`src/rtl/decode_stage.sv`:
```
// decode_stage: RV32I/RV32E decode pipeline stage with operand read, bypass and skid buffer
module decode_stage #(
  parameter int XLEN = 32,
  parameter int NREG = 32,
  parameter int BYPASS_EN = 1,
  parameter int SKID_EN = 1
) (
  input  logic            clk,
  input  logic            resetn,
  input  logic            flush,
  input  logic            in_valid,
  output logic            in_ready,
  input  logic [31:0]     in_instr,
  input  logic [XLEN-1:0] in_pc,
  output logic [4:0]      rf_raddr1,
  output logic [4:0]      rf_raddr2,
  input  logic [XLEN-1:0] rf_rdata1,
  input  logic [XLEN-1:0] rf_rdata2,
  input  logic            wb_en,
  input  logic [4:0]      wb_rd,
  input  logic [XLEN-1:0] wb_data,
  output logic            out_valid,
  input  logic            out_ready,
  output logic [XLEN-1:0] out_pc,
  output logic [6:0]      out_opcode,
  output logic [4:0]      out_rd,
  output logic [4:0]      out_rs1,
  output logic [4:0]      out_rs2,
  output logic [2:0]      out_funct3,
  output logic [6:0]      out_funct7,
  output logic [XLEN-1:0] out_imm,
  output logic [XLEN-1:0] out_rs1_val,
  output logic [XLEN-1:0] out_rs2_val,
  output logic            out_illegal
);
  typedef struct packed {
    logic [31:0]     instr;
    logic [XLEN-1:0] pc;
    logic [XLEN-1:0] imm;
    logic [XLEN-1:0] v1;
    logic [XLEN-1:0] v2;
    logic            ill;
  } entry_t;

  entry_t d, o, s;
  logic skid_full, known, u_rd, u1, u2;
  logic accept, load_out, cap;

  function automatic logic [XLEN-1:0] sel(input logic [4:0] rs, input logic [XLEN-1:0] rf_val);
    return rs == 5'd0 ? '0 : (BYPASS_EN != 0 && wb_en && wb_rd == rs) ? wb_data : rf_val;
  endfunction

  function automatic entry_t fresh(input entry_t e);
    entry_t r;
    r = e;
    if (BYPASS_EN != 0 && wb_en && e.instr[19:15] != 5'd0 && wb_rd == e.instr[19:15]) r.v1 = wb_data;
    if (BYPASS_EN != 0 && wb_en && e.instr[24:20] != 5'd0 && wb_rd == e.instr[24:20]) r.v2 = wb_data;
    return r;
  endfunction

  assign rf_raddr1 = in_instr[19:15];
  assign rf_raddr2 = in_instr[24:20];
  assign load_out  = !out_valid || out_ready;
  assign in_ready  = SKID_EN != 0 ? !skid_full : load_out;
  assign accept    = in_valid && in_ready;
  assign cap       = SKID_EN != 0 && accept && out_valid && !out_ready;

  // Decode the incoming word: immediate, register usage, legality and operands
  always_comb begin
    d.instr = in_instr;
    d.pc = in_pc;
    d.imm = '0;
    known = 1'b1;
    u_rd = 1'b0;
    u1 = 1'b0;
    u2 = 1'b0;
    case (in_instr[6:0])
      7'b0110111, 7'b0010111: begin d.imm = XLEN'($signed({in_instr[31:12], 12'b0})); u_rd = 1'b1; end
      7'b1101111: begin d.imm = XLEN'($signed({in_instr[31], in_instr[19:12], in_instr[20], in_instr[30:21], 1'b0})); u_rd = 1'b1; end
      7'b1100111, 7'b0000011, 7'b0010011: begin d.imm = XLEN'($signed(in_instr[31:20])); u_rd = 1'b1; u1 = 1'b1; end
      7'b1100011: begin d.imm = XLEN'($signed({in_instr[31], in_instr[7], in_instr[30:25], in_instr[11:8], 1'b0})); u1 = 1'b1; u2 = 1'b1; end
      7'b0100011: begin d.imm = XLEN'($signed({in_instr[31:25], in_instr[11:7]})); u1 = 1'b1; u2 = 1'b1; end
      7'b0110011: begin u_rd = 1'b1; u1 = 1'b1; u2 = 1'b1; end
      7'b1110011, 7'b0001111: begin u_rd = 1'b1; u1 = 1'b1; end
      default: known = 1'b0;
    endcase
    d.ill = in_instr[1:0] != 2'b11 || !known ||
            (NREG == 16 && ((u_rd && in_instr[11]) || (u1 && in_instr[19]) || (u2 && in_instr[24])));
    d.v1 = sel(in_instr[19:15], rf_rdata1);
    d.v2 = sel(in_instr[24:20], rf_rdata2);
  end

  // Output register and skid entry; flush wins over accept/consume, held operands track writeback
  always_ff @(posedge clk or negedge resetn) begin
    if (!resetn) begin
      o <= '0;
      s <= '0;
      out_valid <= 1'b0;
      skid_full <= 1'b0;
    end else begin
      o <= load_out ? (skid_full ? fresh(s) : d) : fresh(o);
      s <= cap ? d : fresh(s);
      out_valid <= !flush && (load_out ? (skid_full || accept) : 1'b1);
      skid_full <= !flush && (cap || (skid_full && !load_out));
    end
  end

  assign out_pc      = o.pc;
  assign out_opcode  = o.instr[6:0];
  assign out_rd      = o.instr[11:7];
  assign out_rs1     = o.instr[19:15];
  assign out_rs2     = o.instr[24:20];
  assign out_funct3  = o.instr[14:12];
  assign out_funct7  = o.instr[31:25];
  assign out_imm     = o.imm;
  assign out_rs1_val = o.v1;
  assign out_rs2_val = o.v2;
  assign out_illegal = o.ill;
endmodule

```
`config.mk`:
```
export PLATFORM = ihp-sg13g2
export DESIGN_NAME = decode_stage
export DESIGN_NICKNAME = d
export VERILOG_FILES = /design/src/rtl/decode_stage.sv
export SDC_FILE = /design/constraint.sdc
export NUM_CORES = 1
export LEC_CHECK = 0
export BUFFER_PORTS_ARGS = -buffer_cell sg13g2_buf_2
export CAP_MARGIN = 10
export CORE_MARGIN = 20
export CORE_UTILIZATION = 50
export DETAILED_ROUTE_END_ITERATION = 10
export PLACE_DENSITY = 0.81
export RECOVER_POWER = 25
export SLEW_MARGIN = 20
export SYNTH_ARGS = -nofsm -noshare
export SYNTH_HDL_FRONTEND = slang
export SYNTH_SLANG_ARGS = --single-unit
```
`constraint.sdc`:
```
create_clock -name clk -period 1.52 [get_ports clk]
set_input_delay 0.304 -clock clk [delete_from_list [all_inputs] [get_ports clk]]
set_output_delay 0.304 -clock clk [all_outputs]
set_load 0.01 [all_outputs]
```
==> out/results.md, run 1 <==
• **delay of the slowest cell on the worst path** 0.23 ns
• **post-route fraction of the period consumed by the critical path** 0.9238
• **post-detailed-route DRC marker count** 0
• **# placed instances** 2191
• **post-synthesis register bit count** 324
• **start point of the worst hold path** flush
• **Flop pwr share** 0.564
• **portion of total power attributed to the clock network** 0.312
• **number of I/O port buffers** 343
• **Critical-path top delay cell** sg13g2_dfrbpq_1
• **number of failing hold endpoints at the final stage** 0
• **top library cells by usage in the layout, fill and taps aside** 385 x sg13g2_buf_2, 323 x sg13g2_dfrbpq_1, 206 x sg13g2_buf_1
• **num tapcells** 0
• **register area share after synthesis** 0.5217
• **diodes inserted** 0
• **number of buffers created by CTS** 50
• **starting utilization of the core area** 0.5108
• **number of clock sinks** 324
• **leftover overflow at the end of global routing** 0
• **final core area utilization** 0.6255
• **number of cell rows** 64
• **critical path cell sequence** xnor2_1 > nand3_1 > nor4_2 > buf_8 > buf_2 > mux2_2 > nand2_1 > nand3_1
• **clock root buffer** sg13g2_buf_8
• **DRT antenna net count** 0
• **maximum clock rate** 712.2 MHz
• **Reg2Reg Launch Point** s[145]$_DFFE_PN0P_
• **Bufs on Longest Clock Path** 3
• **fin nets** 2414
• **capture endpoint of the worst hold path** out_valid$_DFF_PN0_
• **Distinct cells, synth** 35
• **antenna violations before repair** 0
• **Vias** 14.97k
• **die width** 286.7 um
• **fraction of layout cells with a size suffix above 1** 0.2566
• **clock tree from TritonCTS** built
• **via count of the first global-routing pass** 14.96k
• **wire length of the first global-routing pass** 112800 um
• **CP max FO** 8
• **most frequent standard cell in the layout excluding fill and tap cells** sg13g2_buf_2
• **transition time at the pin with the least slew margin** 0.3504 ns
• **leakage power figure** 1681 nW
• **netlist area before placement** 0.03043 mm2
• **max-capacitance violation count** 0
• **fin cells** 2249
• **detailed-route wire length per cell** 34.12 um
• **kind of critical path** reg2reg
• **Final Setup Violations** 0
• **detailed placer's ending HPWL** 61120 um
• **cells after synthesis** 1703
• **Worst Clk Skew** 0.01030 ns
• **WP buf/inv** 2
• **mean instance size in the synthesized netlist** 17.87 um2
• **switching portion of total power** 0.1876
• **clock slew at reported path FFs** 0.03 ns
• **Worst Path Arrival** 1.60 ns
• **number of max-fanout violations in the final report** 0
• **Worst Hold Path Cells** 2
• **switching power** 0.004580 W
• **result of the run** complete, no violations
• **share of power burned in combinational logic** 0.125
• **Crit path required time** 1.72 ns
• **Min Clock Period, post-route** 1.404 ns
• **startpoint type of the worst setup path** flop
• **synthesized netlist net count** 1874
• **cell family with most CP delay** simple AND/OR/NAND/NOR gates
• **number of ports placed on the die boundary** 344
• **setup repair after global routing missed its margin** false
• **initial drt markers** 1069
• **iteration count of the initial detailed-routing pass** 5
• **Final GP Congestion** 0.5448
• **type of the most critical hold path** in2reg
• **area of the die** 0.08219 mm2
• **Critical Path End Type** flop
• **slew margin rel.** 0.8603
• **Most common cell on crit path** sg13g2_nand3_1
• **deepest level of the CTS H-tree** 3
• **top_reg_cell synth** sg13g2_dfrbpq_1
• **Die Y** 286.7 um
• **Avg Vias per Cell** 6.655
• **area delta synth->final** 22.46%
• **Worst Reg2Reg Path Length in Cells** 8
• **power density cells** 655.2 mW/mm2
• **wire length reported by the detailed router** 76730 um
• **worst ir drop on vdd** 29.55 mV
• **pin count of the biggest net entering global routing** 9
• **Warnings, synthesis** 1
• **r2r endpoint** out_rs1_val[26]$_DFFE_PN0P_
• **internal power contribution** 0.01983 W
• **Hold Worst Slack** 0.1012 ns
• **later-pin clock latency in the skew report** 0.32 ns
• **Std-Cell Core Area** 0.05957 mm2
• **Total GRT Usage** 0.1182
• **number of max-slew violations in the final report** 0
• **Register-to-Register Setup Slack** 0.12 ns
flip-flops by register name, summed over array words and instances, names as in the netlist, 3 cells and up:
name and count:
out_rs1_val 32, out_funct7 7, out_opcode 7, s 161, out_rs1 5, out_imm 32, out_funct3 3, out_rs2 5
out_rd 5, out_pc 32, out_rs2_val 32
cell type report:
| type | instances | area (um2) |
|---|---|---|
| Timing Repair Buffer | 654 | 6274 |
| Inverter | 113 | 618.7 |
| Sequential cell | 324 | 15870 |
| Multi-Input combinational cell | 1100 | 12090 |
| Clock inverter | 1 | 10.89 |
| Clock buffer | 57 | 2390 |
| Fill cell | 2935 | 22310 |
stage by stage:
stage          setup WS (ns)  TNS, ns  area [um2]  total power [W]
6_report              0.1159        0       37260          0.02442
5_1_grt             0.009014        0       37260          0.02505
4_1_cts              0.07934        0       37370          0.02443
3_5_place_dp         -0.1836   -11.80       34970          0.01685
3_3_place_gp         -0.1435   -7.670       34970          0.01669
2_1_floorplan        0.04575        0       30430          0.01554
Yosys cell counts, drive strengths merged (6+ instances only):
| library cell | instances | area [um2] |
|---|---|---|
| dfrbpq | 324 | 15870 |
| nand2 | 226 | 1738 |
| mux2 | 193 | 3560 |
| buf | 166 | 1849 |
| a22oi | 145 | 1573 |
| o21ai | 126 | 1143 |
| inv | 113 | 616.9 |
| a21oi | 105 | 958.0 |
| and2 | 79 | 716.7 |
| nand3 | 63 | 571.5 |
| nor2 | 32 | 232.2 |
| nand2b | 31 | 281.2 |
| a221oi | 24 | 348.4 |
| nor3 | 18 | 177.8 |
| xnor2 | 17 | 246.8 |
| xor2 | 10 | 145.2 |
| nor4 | 9 | 141.5 |
| nor2b | 6 | 58.06 |
layer usage:
layer | GRT usage | wire length, um | part of all wire | vias to the layer above
Metal4 | 0.006889 | 4959 | 0.065 | 6
Metal3 | 0.1786 | 32440 | 0.42 | 642
Metal5 | 0 | 8 | 0.00010 | -
Metal1 | - | - | - | 7219
Metal2 | 0.3004 | 39330 | 0.51 | 7101
power groups by stage:
| stage | Clock, W | Sequential, W | Combinational (W) |
|---|---|---|---|
| floorplan | 0 | 0.0138 | 0.00178 |
| global placement | 0 | 0.0138 | 0.00292 |
| detailed placement | 0 | 0.0138 | 0.00302 |
| CTS | 0.00762 | 0.0138 | 0.00306 |
| global route | 0.00791 | 0.0138 | 0.00331 |
| finish | 0.00761 | 0.0138 | 0.00305 |
how the worst max path moves through the flow:
stage                                       end           startpoint  depth (start not counted)
finish              out_rs1_val[26]$_DFFE_PN0P_   s[145]$_DFFE_PN0P_                          8
global route        out_rs1_val[13]$_DFFE_PN0P_  out_valid$_DFF_PN0_                          6
CTS                                    in_ready  skid_full$_DFF_PN0_                          3
detailed placement  out_rs2_val[13]$_DFFE_PN0P_             wb_rd[0]                          9
global placement     out_rs2_val[6]$_DFFE_PN0P_             wb_rd[0]                          9
floorplan                       s[44]$_DFF_PN0_             wb_rd[0]                          8
repair_timing:
action,CTS,global route
setup endpoints to repair,4,0
endpoints found under the hold margin,0,0
setup buffers,0,0
hold buffers,0,0
resized for setup,3,0
logic make-up (layout without fill, tap and decap cells):
| logic type | count (synthesis) | count (layout) | share of synthesized area |
|---|---|---|---|
| XOR/XNOR | 27 | 27 | 0.01288 |
| AO/OA/AOI/OAI | 402 | 402 | 0.1330 |
| flip-flops | 324 | 324 | 0.5217 |
| buffers and inverters | 279 | 825 | 0.08105 |
| multiplexers | 193 | 193 | 0.1170 |
| AND/OR/NAND/NOR | 478 | 478 | 0.1343 |
No activity file was read; power rests on OpenSTA's default activity.
==> run 2: changes to the inputs <==
RECOVER_POWER = 100   (was 25)
==> run 2 against run 1 <==
Critical path depth stayed put. Global-route usage stayed put. Final cell count stayed put. Sequential cell count unchanged. Clock power hardly changed. Hold slack worse by 0.0026 ns. Register-to-register slack got worse by 0.04 ns. Combinational power fell by 4%.
==> out/results.md, run 2 (synthesis gave the netlist of run 1 again) <==
• **clock slew at reported path FFs** 0.03 ns, about the same
• **number of ports placed on the die boundary** 344, unchanged
• **internal power contribution** 0.01974 W, -0.49%
• **starting utilization of the core area** 0.5108, unchanged
• **number of max-slew violations in the final report** 0, unchanged
• **share of power burned in combinational logic** 0.121, -0.004
• **clock tree from TritonCTS** built
• **detailed placer's ending HPWL** 61120 um, unchanged
• **antenna violations before repair** 0, unchanged
• **Std-Cell Core Area** 0.05957 mm2, unchanged
• **Worst Path Arrival** 1.64 ns, +0.04 ns
• **number of failing hold endpoints at the final stage** 0, unchanged
• **Min Clock Period, post-route** 1.442 ns, +0.03787 ns
• **detailed-route wire length per cell** 34.02 um, -0.28%
• **final core area utilization** 0.6172, -0.008315
• **Register-to-Register Setup Slack** 0.08 ns, -0.04 ns
• **power density cells** 660.5 mW/mm2, +0.80%
• **post-route Metal2 wirelength** 39290 um, -0.10%
• **Total GRT Usage** 0.1182, unchanged
• **initial drt markers** 1157, +8.2%
• **number of I/O port buffers** 343, unchanged
• **Critical Path End Type** flop
• **Reg area** 0.01587 mm2, unchanged
• **flip-flop count of the largest register after layout** 161, unchanged
• **portion of total power attributed to the clock network** 0.313, about the same
• **max-capacitance violation count** 0, unchanged
• **die width** 286.7 um, unchanged
• **type of the most critical hold path** in2reg
• **number of cell rows** 64, unchanged
• **Worst Clk Skew** 0.01306 ns, +0.002757 ns
• **worst ir drop on vdd** 33.43 mV, +13%
• **amount of wire on Metal3 after detailed routing** 32270 um, -0.50%
• **pin count of the biggest net entering global routing** 9, unchanged
• **result of the run** complete, no violations
• **iteration count of the initial detailed-routing pass** 5, unchanged
• **number of clock sinks** 324, unchanged
• **slew margin rel.** 0.8615, +0.001222
• **top library cells by usage in the layout, fill and taps aside** 403 x sg13g2_buf_1, 323 x sg13g2_dfrbpq_1, 203 x sg13g2_nand2_1
• **switching power** 0.004546 W, -0.74%
• **transition time at the pin with the least slew margin** 0.3473 ns, -0.003062 ns
• **Die Y** 286.7 um, unchanged
• **area taken by multi-input logic gates** 0.01208 mm2, -0.12%
• **number of buffers created by CTS** 50, unchanged
• **Avg Vias per Cell** 6.646, -0.15%
• **leakage power figure** 1679 nW, -0.11%
• **# placed instances** 2191, unchanged
• **Crit path required time** 1.71 ns, about the same
• **maximum clock rate** 693.5 MHz, -2.6%
• **leftover overflow at the end of global routing** 0, unchanged
• **area delta synth->final** 20.83%
• **area of the die** 0.08219 mm2, unchanged
• **CP max FO** 8, unchanged
• **diodes inserted** 0, unchanged
• **Flop pwr share** 0.566, +0.002
• **deepest level of the CTS H-tree** 3, unchanged
• **count of filler cells inserted in the layout** 3059, +4.2%
• **DRT antenna net count** 0, unchanged
• **fraction of layout cells with a size suffix above 1** 0.1672, -0.08937
• **post-route fraction of the period consumed by the critical path** 0.9487, +0.02492
• **clock root buffer** sg13g2_buf_8
• **startpoint type of the worst setup path** flop
• **wire length of the first global-routing pass** 112800 um, unchanged
• **setup repair after global routing missed its margin** false
• **wire length reported by the detailed router** 76520 um, -0.28%
• **kind of critical path** reg2reg
• **Vias** 14.95k, -0.15%
• **number of buffers added to fix hold violations after cts** 0, unchanged
• **via count of the first global-routing pass** 14.96k, unchanged
• **fin nets** 2414, unchanged
• **Bufs on Longest Clock Path** 3, unchanged
• **most frequent standard cell in the layout excluding fill and tap cells** sg13g2_buf_1
• **Final GP Congestion** 0.5448, unchanged
• **fin cells** 2249, unchanged
• **total negative setup slack** 0 ns, unchanged
• **post-detailed-route DRC marker count** 0, unchanged
• **later-pin clock latency in the skew report** 0.32 ns, about the same
• **Final Setup Violations** 0, unchanged
• **switching portion of total power** 0.1872, -0.0003779
• **register with the highest flop count** s
• **number of max-fanout violations in the final report** 0, unchanged
• **num tapcells** 0, unchanged
• **amount of wire on Metal4 after detailed routing** 4900 um, -1.2%
==> run 2: cell types whose count changed in the layout (fill, tap and decap cells not counted) <==
| cell | previous run | this run |
|---|---|---|
| sg13g2_buf_1 | 206 | 403 |
| sg13g2_buf_2 | 385 | 199 |
| sg13g2_buf_8 | 50 | 43 |
| sg13g2_buf_4 | 22 | 18 |
| sg13g2_nand2_1 | 199 | 203 |
| sg13g2_nand2_2 | 27 | 23 |
==> run 2: power groups by stage <==
stage | combinational (W) | sequential (W) | clock [W]
after global placement | 0.00292 | 0.0138 | 0
after CTS | 0.00306 | 0.0138 | 0.00762
after global routing | 0.00321 | 0.0138 | 0.00791
after floorplan | 0.00178 | 0.0138 | 0
after detailed placement | 0.00302 | 0.0138 | 0
final | 0.00294 | 0.0138 | 0.00759
==> run 2: worst max-delay path, stage by stage (launching register included) <==
cell	delay [ns]
sg13g2_dfrbpq_1	0.25
sg13g2_or4_1	0.14
sg13g2_a21oi_1	0.08
sg13g2_nor4_2	0.20
sg13g2_buf_8	0.15
sg13g2_buf_2	0.16
sg13g2_mux2_1	0.21
sg13g2_nand2_1	0.05
sg13g2_nand3_1	0.09
==> run 2: metal layers <==
metal   global-route usage  part of all wire
Metal4            0.006889             0.064
Metal5                   0           0.00072
Metal2              0.3004              0.51
Metal3              0.1786              0.42
==> run 2: worst paths after layout <==
path / depth (start not counted) / end / startpoint
worst max-delay path: 8 / out_rs2_val[26]$_DFFE_PN0P_ / s[150]$_DFFE_PN0P_
worst min-delay path: 2 / out_valid$_DFF_PN0_ / flush
worst max register to register: 8 / out_rs2_val[26]$_DFFE_PN0P_ / s[150]$_DFFE_PN0P_
worst min register to register: 2 / out_pc[14]$_DFFE_PN0P_ / out_pc[14]$_DFFE_PN0P_
max in group asynchronous: 4 / out_pc[6]$_DFFE_PN0P_ / resetn
min in group asynchronous: 2 / s[3]$_DFF_PN0_ / resetn
==> run 2: layout make-up <==
type	count	share of cell area
Sequential cell	324	0.4318
Multi-Input combinational cell	1100	0.3286
Timing Repair Buffer	654	0.1576
Clock buffer	57	0.06499
Inverter	113	0.01683
Clock inverter	1	0.0002961
==> run 2: timing repair <==
item	in CTS	in global routing
setup endpoints to repair	4	0
resized for setup	3	0
endpoints found under the hold margin	0	0
setup buffers	0	0
==> run 2: metrics by stage <==
| step | worst slack [ns] | power [W] | hold WS, ns | area [um2] |
|---|---|---|---|---|
| 4_1_cts | 0.07934 | 0.02443 | 0.07732 | 37370 |
| 5_1_grt | 0.004735 | 0.02494 | 0.07107 | 36770 |
| 6_report | 0.07799 | 0.02428 | 0.09860 | 36770 |
| 2_1_floorplan | 0.04575 | 0.01554 | 0.2613 | 30430 |
| 3_5_place_dp | -0.1836 | 0.01685 | 0.2757 | 34970 |
| 3_3_place_gp | -0.1435 | 0.01669 | 0.2718 | 34970 |
==> run 3: changes to the inputs <==
CORE_UTILIZATION = 40   (was 50)
PLACE_DENSITY = 0.68   (was 0.81)
SETUP_SLACK_MARGIN = 0.1   (was not set)
==> run 3 against run 2 <==
Clock skew up 0.0035 ns. Total power up 0.21%. Final cell count up 0.49%. Non-clock buffer count up 11. First-iteration DRC count down 36%. Combinational power about the same. Critical path type is now in2reg.
==> out/results.md, run 3 (synthesis gave the netlist of run 1 again) <==
• **result of the run** complete, no violations
• **slew margin rel.** 0.8374, -0.02411
• **detailed-route wire length per cell** 35.11 um, +3.2%
• **die width** 315.8 um, +10%
• **area of the die** 0.09974 mm2, +21%
• **Worst Clk Skew** 0.01661 ns, +0.003549 ns
• **startpoint type of the worst setup path** input port
• **max-capacitance violation count** 0, unchanged
• **pin count of the biggest net entering global routing** 9, unchanged
• **Total GRT Usage** 0.1014, -0.01675
• **via count of the first global-routing pass** 14.99k, +0.25%
• **flip-flop count of the largest register after layout** 161, unchanged
• **CP max FO** 8, unchanged
• **Post-DP Area** 0.03532 mm2, +1.0%
• **DRT antenna net count** 0, unchanged
• **count of filler cells inserted in the layout** 4356, +42%
• **number of clock sinks** 324, unchanged
• **power density cells** 657.1 mW/mm2, -0.52%
• **number of ports placed on the die boundary** 344, unchanged
• **top library cells by usage in the layout, fill and taps aside** 404 x sg13g2_buf_1, 316 x sg13g2_dfrbpq_1, 214 x sg13g2_nand2_1
• **Bufs on Longest Clock Path** 3, unchanged
• **leftover overflow at the end of global routing** 0, unchanged
• **Hold Worst Slack** 0.08764 ns, -0.01095 ns
• **number of max-fanout violations in the final report** 0, unchanged
• **number of cell rows** 72, +13%
• **clock root buffer** sg13g2_buf_8
• **iteration count of the initial detailed-routing pass** 4, -1
• **maximum clock rate** 709.4 MHz, +2.3%
• **num tapcells** 0, unchanged
• **starting utilization of the core area** 0.4058, -0.1050
• **transition time at the pin with the least slew margin** 0.4077 ns, +0.06044 ns
• **detailed placer's ending HPWL** 63490 um, +3.9%
• **final instance area** 0.03704 mm2, +0.73%
• **most frequent standard cell in the layout excluding fill and tap cells** sg13g2_buf_1
• **fraction of layout cells with a size suffix above 1** 0.1681, +0.0009562
• **wire length reported by the detailed router** 79340 um, +3.7%
• **number of buffers created by CTS** 50, unchanged
• **Final GP Congestion** 0.5403, -0.83%
• **deepest level of the CTS H-tree** 3, unchanged
• **Std-Cell Core Area** 0.07499 mm2, +26%
• **setup repair after global routing missed its margin** false
• **post-route fraction of the period consumed by the critical path** 0.9274, -0.02130
• **kind of critical path** in2reg
• **worst ir drop on vdd** 12.28 mV, -63%
• **fin nets** 2425, +0.46%
• **Worst Path Arrival** 1.61 ns, -0.03 ns
• **number of failing hold endpoints at the final stage** 0, unchanged
• **clock tree from TritonCTS** built
• **Min Clock Period, post-route** 1.410 ns, -0.03238 ns
• **Vias** 14.52k, -2.8%
• **number of max-slew violations in the final report** 0, unchanged
• **Crit path required time** 1.72 ns, about the same
• **post-detailed-route DRC marker count** 0, unchanged
• **antenna violations before repair** 0, unchanged
• **area delta synth->final** 21.71%
• **number of I/O port buffers** 343, unchanged
• **initial drt markers** 740, -36%
• **wire length of the first global-routing pass** 116600 um, +3.4%
• **type of the most critical hold path** in2reg
• **Critical Path End Type** flop
• **later-pin clock latency in the skew report** 0.34 ns, +0.02 ns
• **diodes inserted** 0, unchanged
• **leakage power figure** 2613 nW, +56%
• **Avg Vias per Cell** 6.425, -3.3%
• **Final Setup Violations** 0, unchanged
• **Die Y** 315.8 um, +10%
• **clock slew at reported path FFs** 0.03 ns, about the same
• **register with the highest flop count** s
-- run 3: critical path, cell delays in order --
cell and delay (ns):
sg13g2_buf_1 0.13, sg13g2_or2_1 0.15, sg13g2_nor4_1 0.25, sg13g2_or2_1 0.16, sg13g2_or2_1 0.17, sg13g2_buf_1 0.22
sg13g2_nand3_1 0.12, sg13g2_a22oi_1 0.09
-- run 3: cell type report --
cell class                 instances  area [um2]  share of cell area
clock inverter                     1       10.89           0.0002939
clock buffer                      57        2390             0.06452
inverter                         113       616.9             0.01666
sequential                       324       15890              0.4290
multi-input combinational       1100       12030              0.3247
timing repair buffer             665        6105              0.1649
-- run 3: report_power, final --
part | internal [W] | switching (W)
clock | 0.00500 | 0.00265
combinational | 0.00147 | 0.00146
sequential | 0.0133 | 0.000444
total | 0.0198 | 0.00455
-- run 3: timing repair --
| item | 4_1_cts | 5_1_grt |
|---|---|---|
| setup endpoints to repair | 15 | 57 |
| hold buffers | 0 | 0 |
| gates resized for setup | 4 | 13 |
| pin swaps | 0 | 6 |
| setup buffers | 0 | 5 |
-- run 3: per-stage QoR --
| step | utilization | worst slack (ns) | power (W) | TNS, ns | std cells |
|---|---|---|---|---|---|
| after CTS | 0.5033 | 0.1311 | 0.02457 | 0 | 2255 |
| after floorplan | - | 0.04575 | 0.01557 | 0 | 1703 |
| after global routing | 0.4939 | 0.05455 | 0.02510 | 0 | 2260 |
| final | 0.4939 | 0.1104 | 0.02434 | 0 | 2260 |
| after global placement | 0.4708 | -0.1505 | 0.01681 | -6.178 | 2194 |
| after detailed placement | 0.4711 | -0.1650 | 0.01691 | -7.219 | 2197 |
-- run 3: final timing paths --
path                                             start                    endpoint  cells past startpoint  slack [ns]
worst max-delay path                       in_instr[3]      out_imm[8]$_DFFE_PN0P_                      8        0.11
worst min-delay path                             flush         out_valid$_DFF_PN0_                      2        0.09
worst max register to register  out_rs1[2]$_DFFE_PN0P_  out_rs1_val[4]$_DFFE_PN0P_                      9        0.14
worst min register to register   out_pc[8]$_DFFE_PN0P_       out_pc[8]$_DFFE_PN0P_                      2        0.28
max in group asynchronous                       resetn      out_rs2[1]$_DFFE_PN0P_                      4        0.21
min in group asynchronous                       resetn             s[57]$_DFF_PN0_                      1        0.46
-- run 3: layer usage --
metal	track usage	wire length, um	vias to the layer above	share of wire
Metal3	0.1583	34240	367	0.43
Metal4	0.003252	3049	2	0.038
Metal1	-	-	7253	-
Metal5	0	0	-	0
Metal2	0.2539	42050	6899	0.53
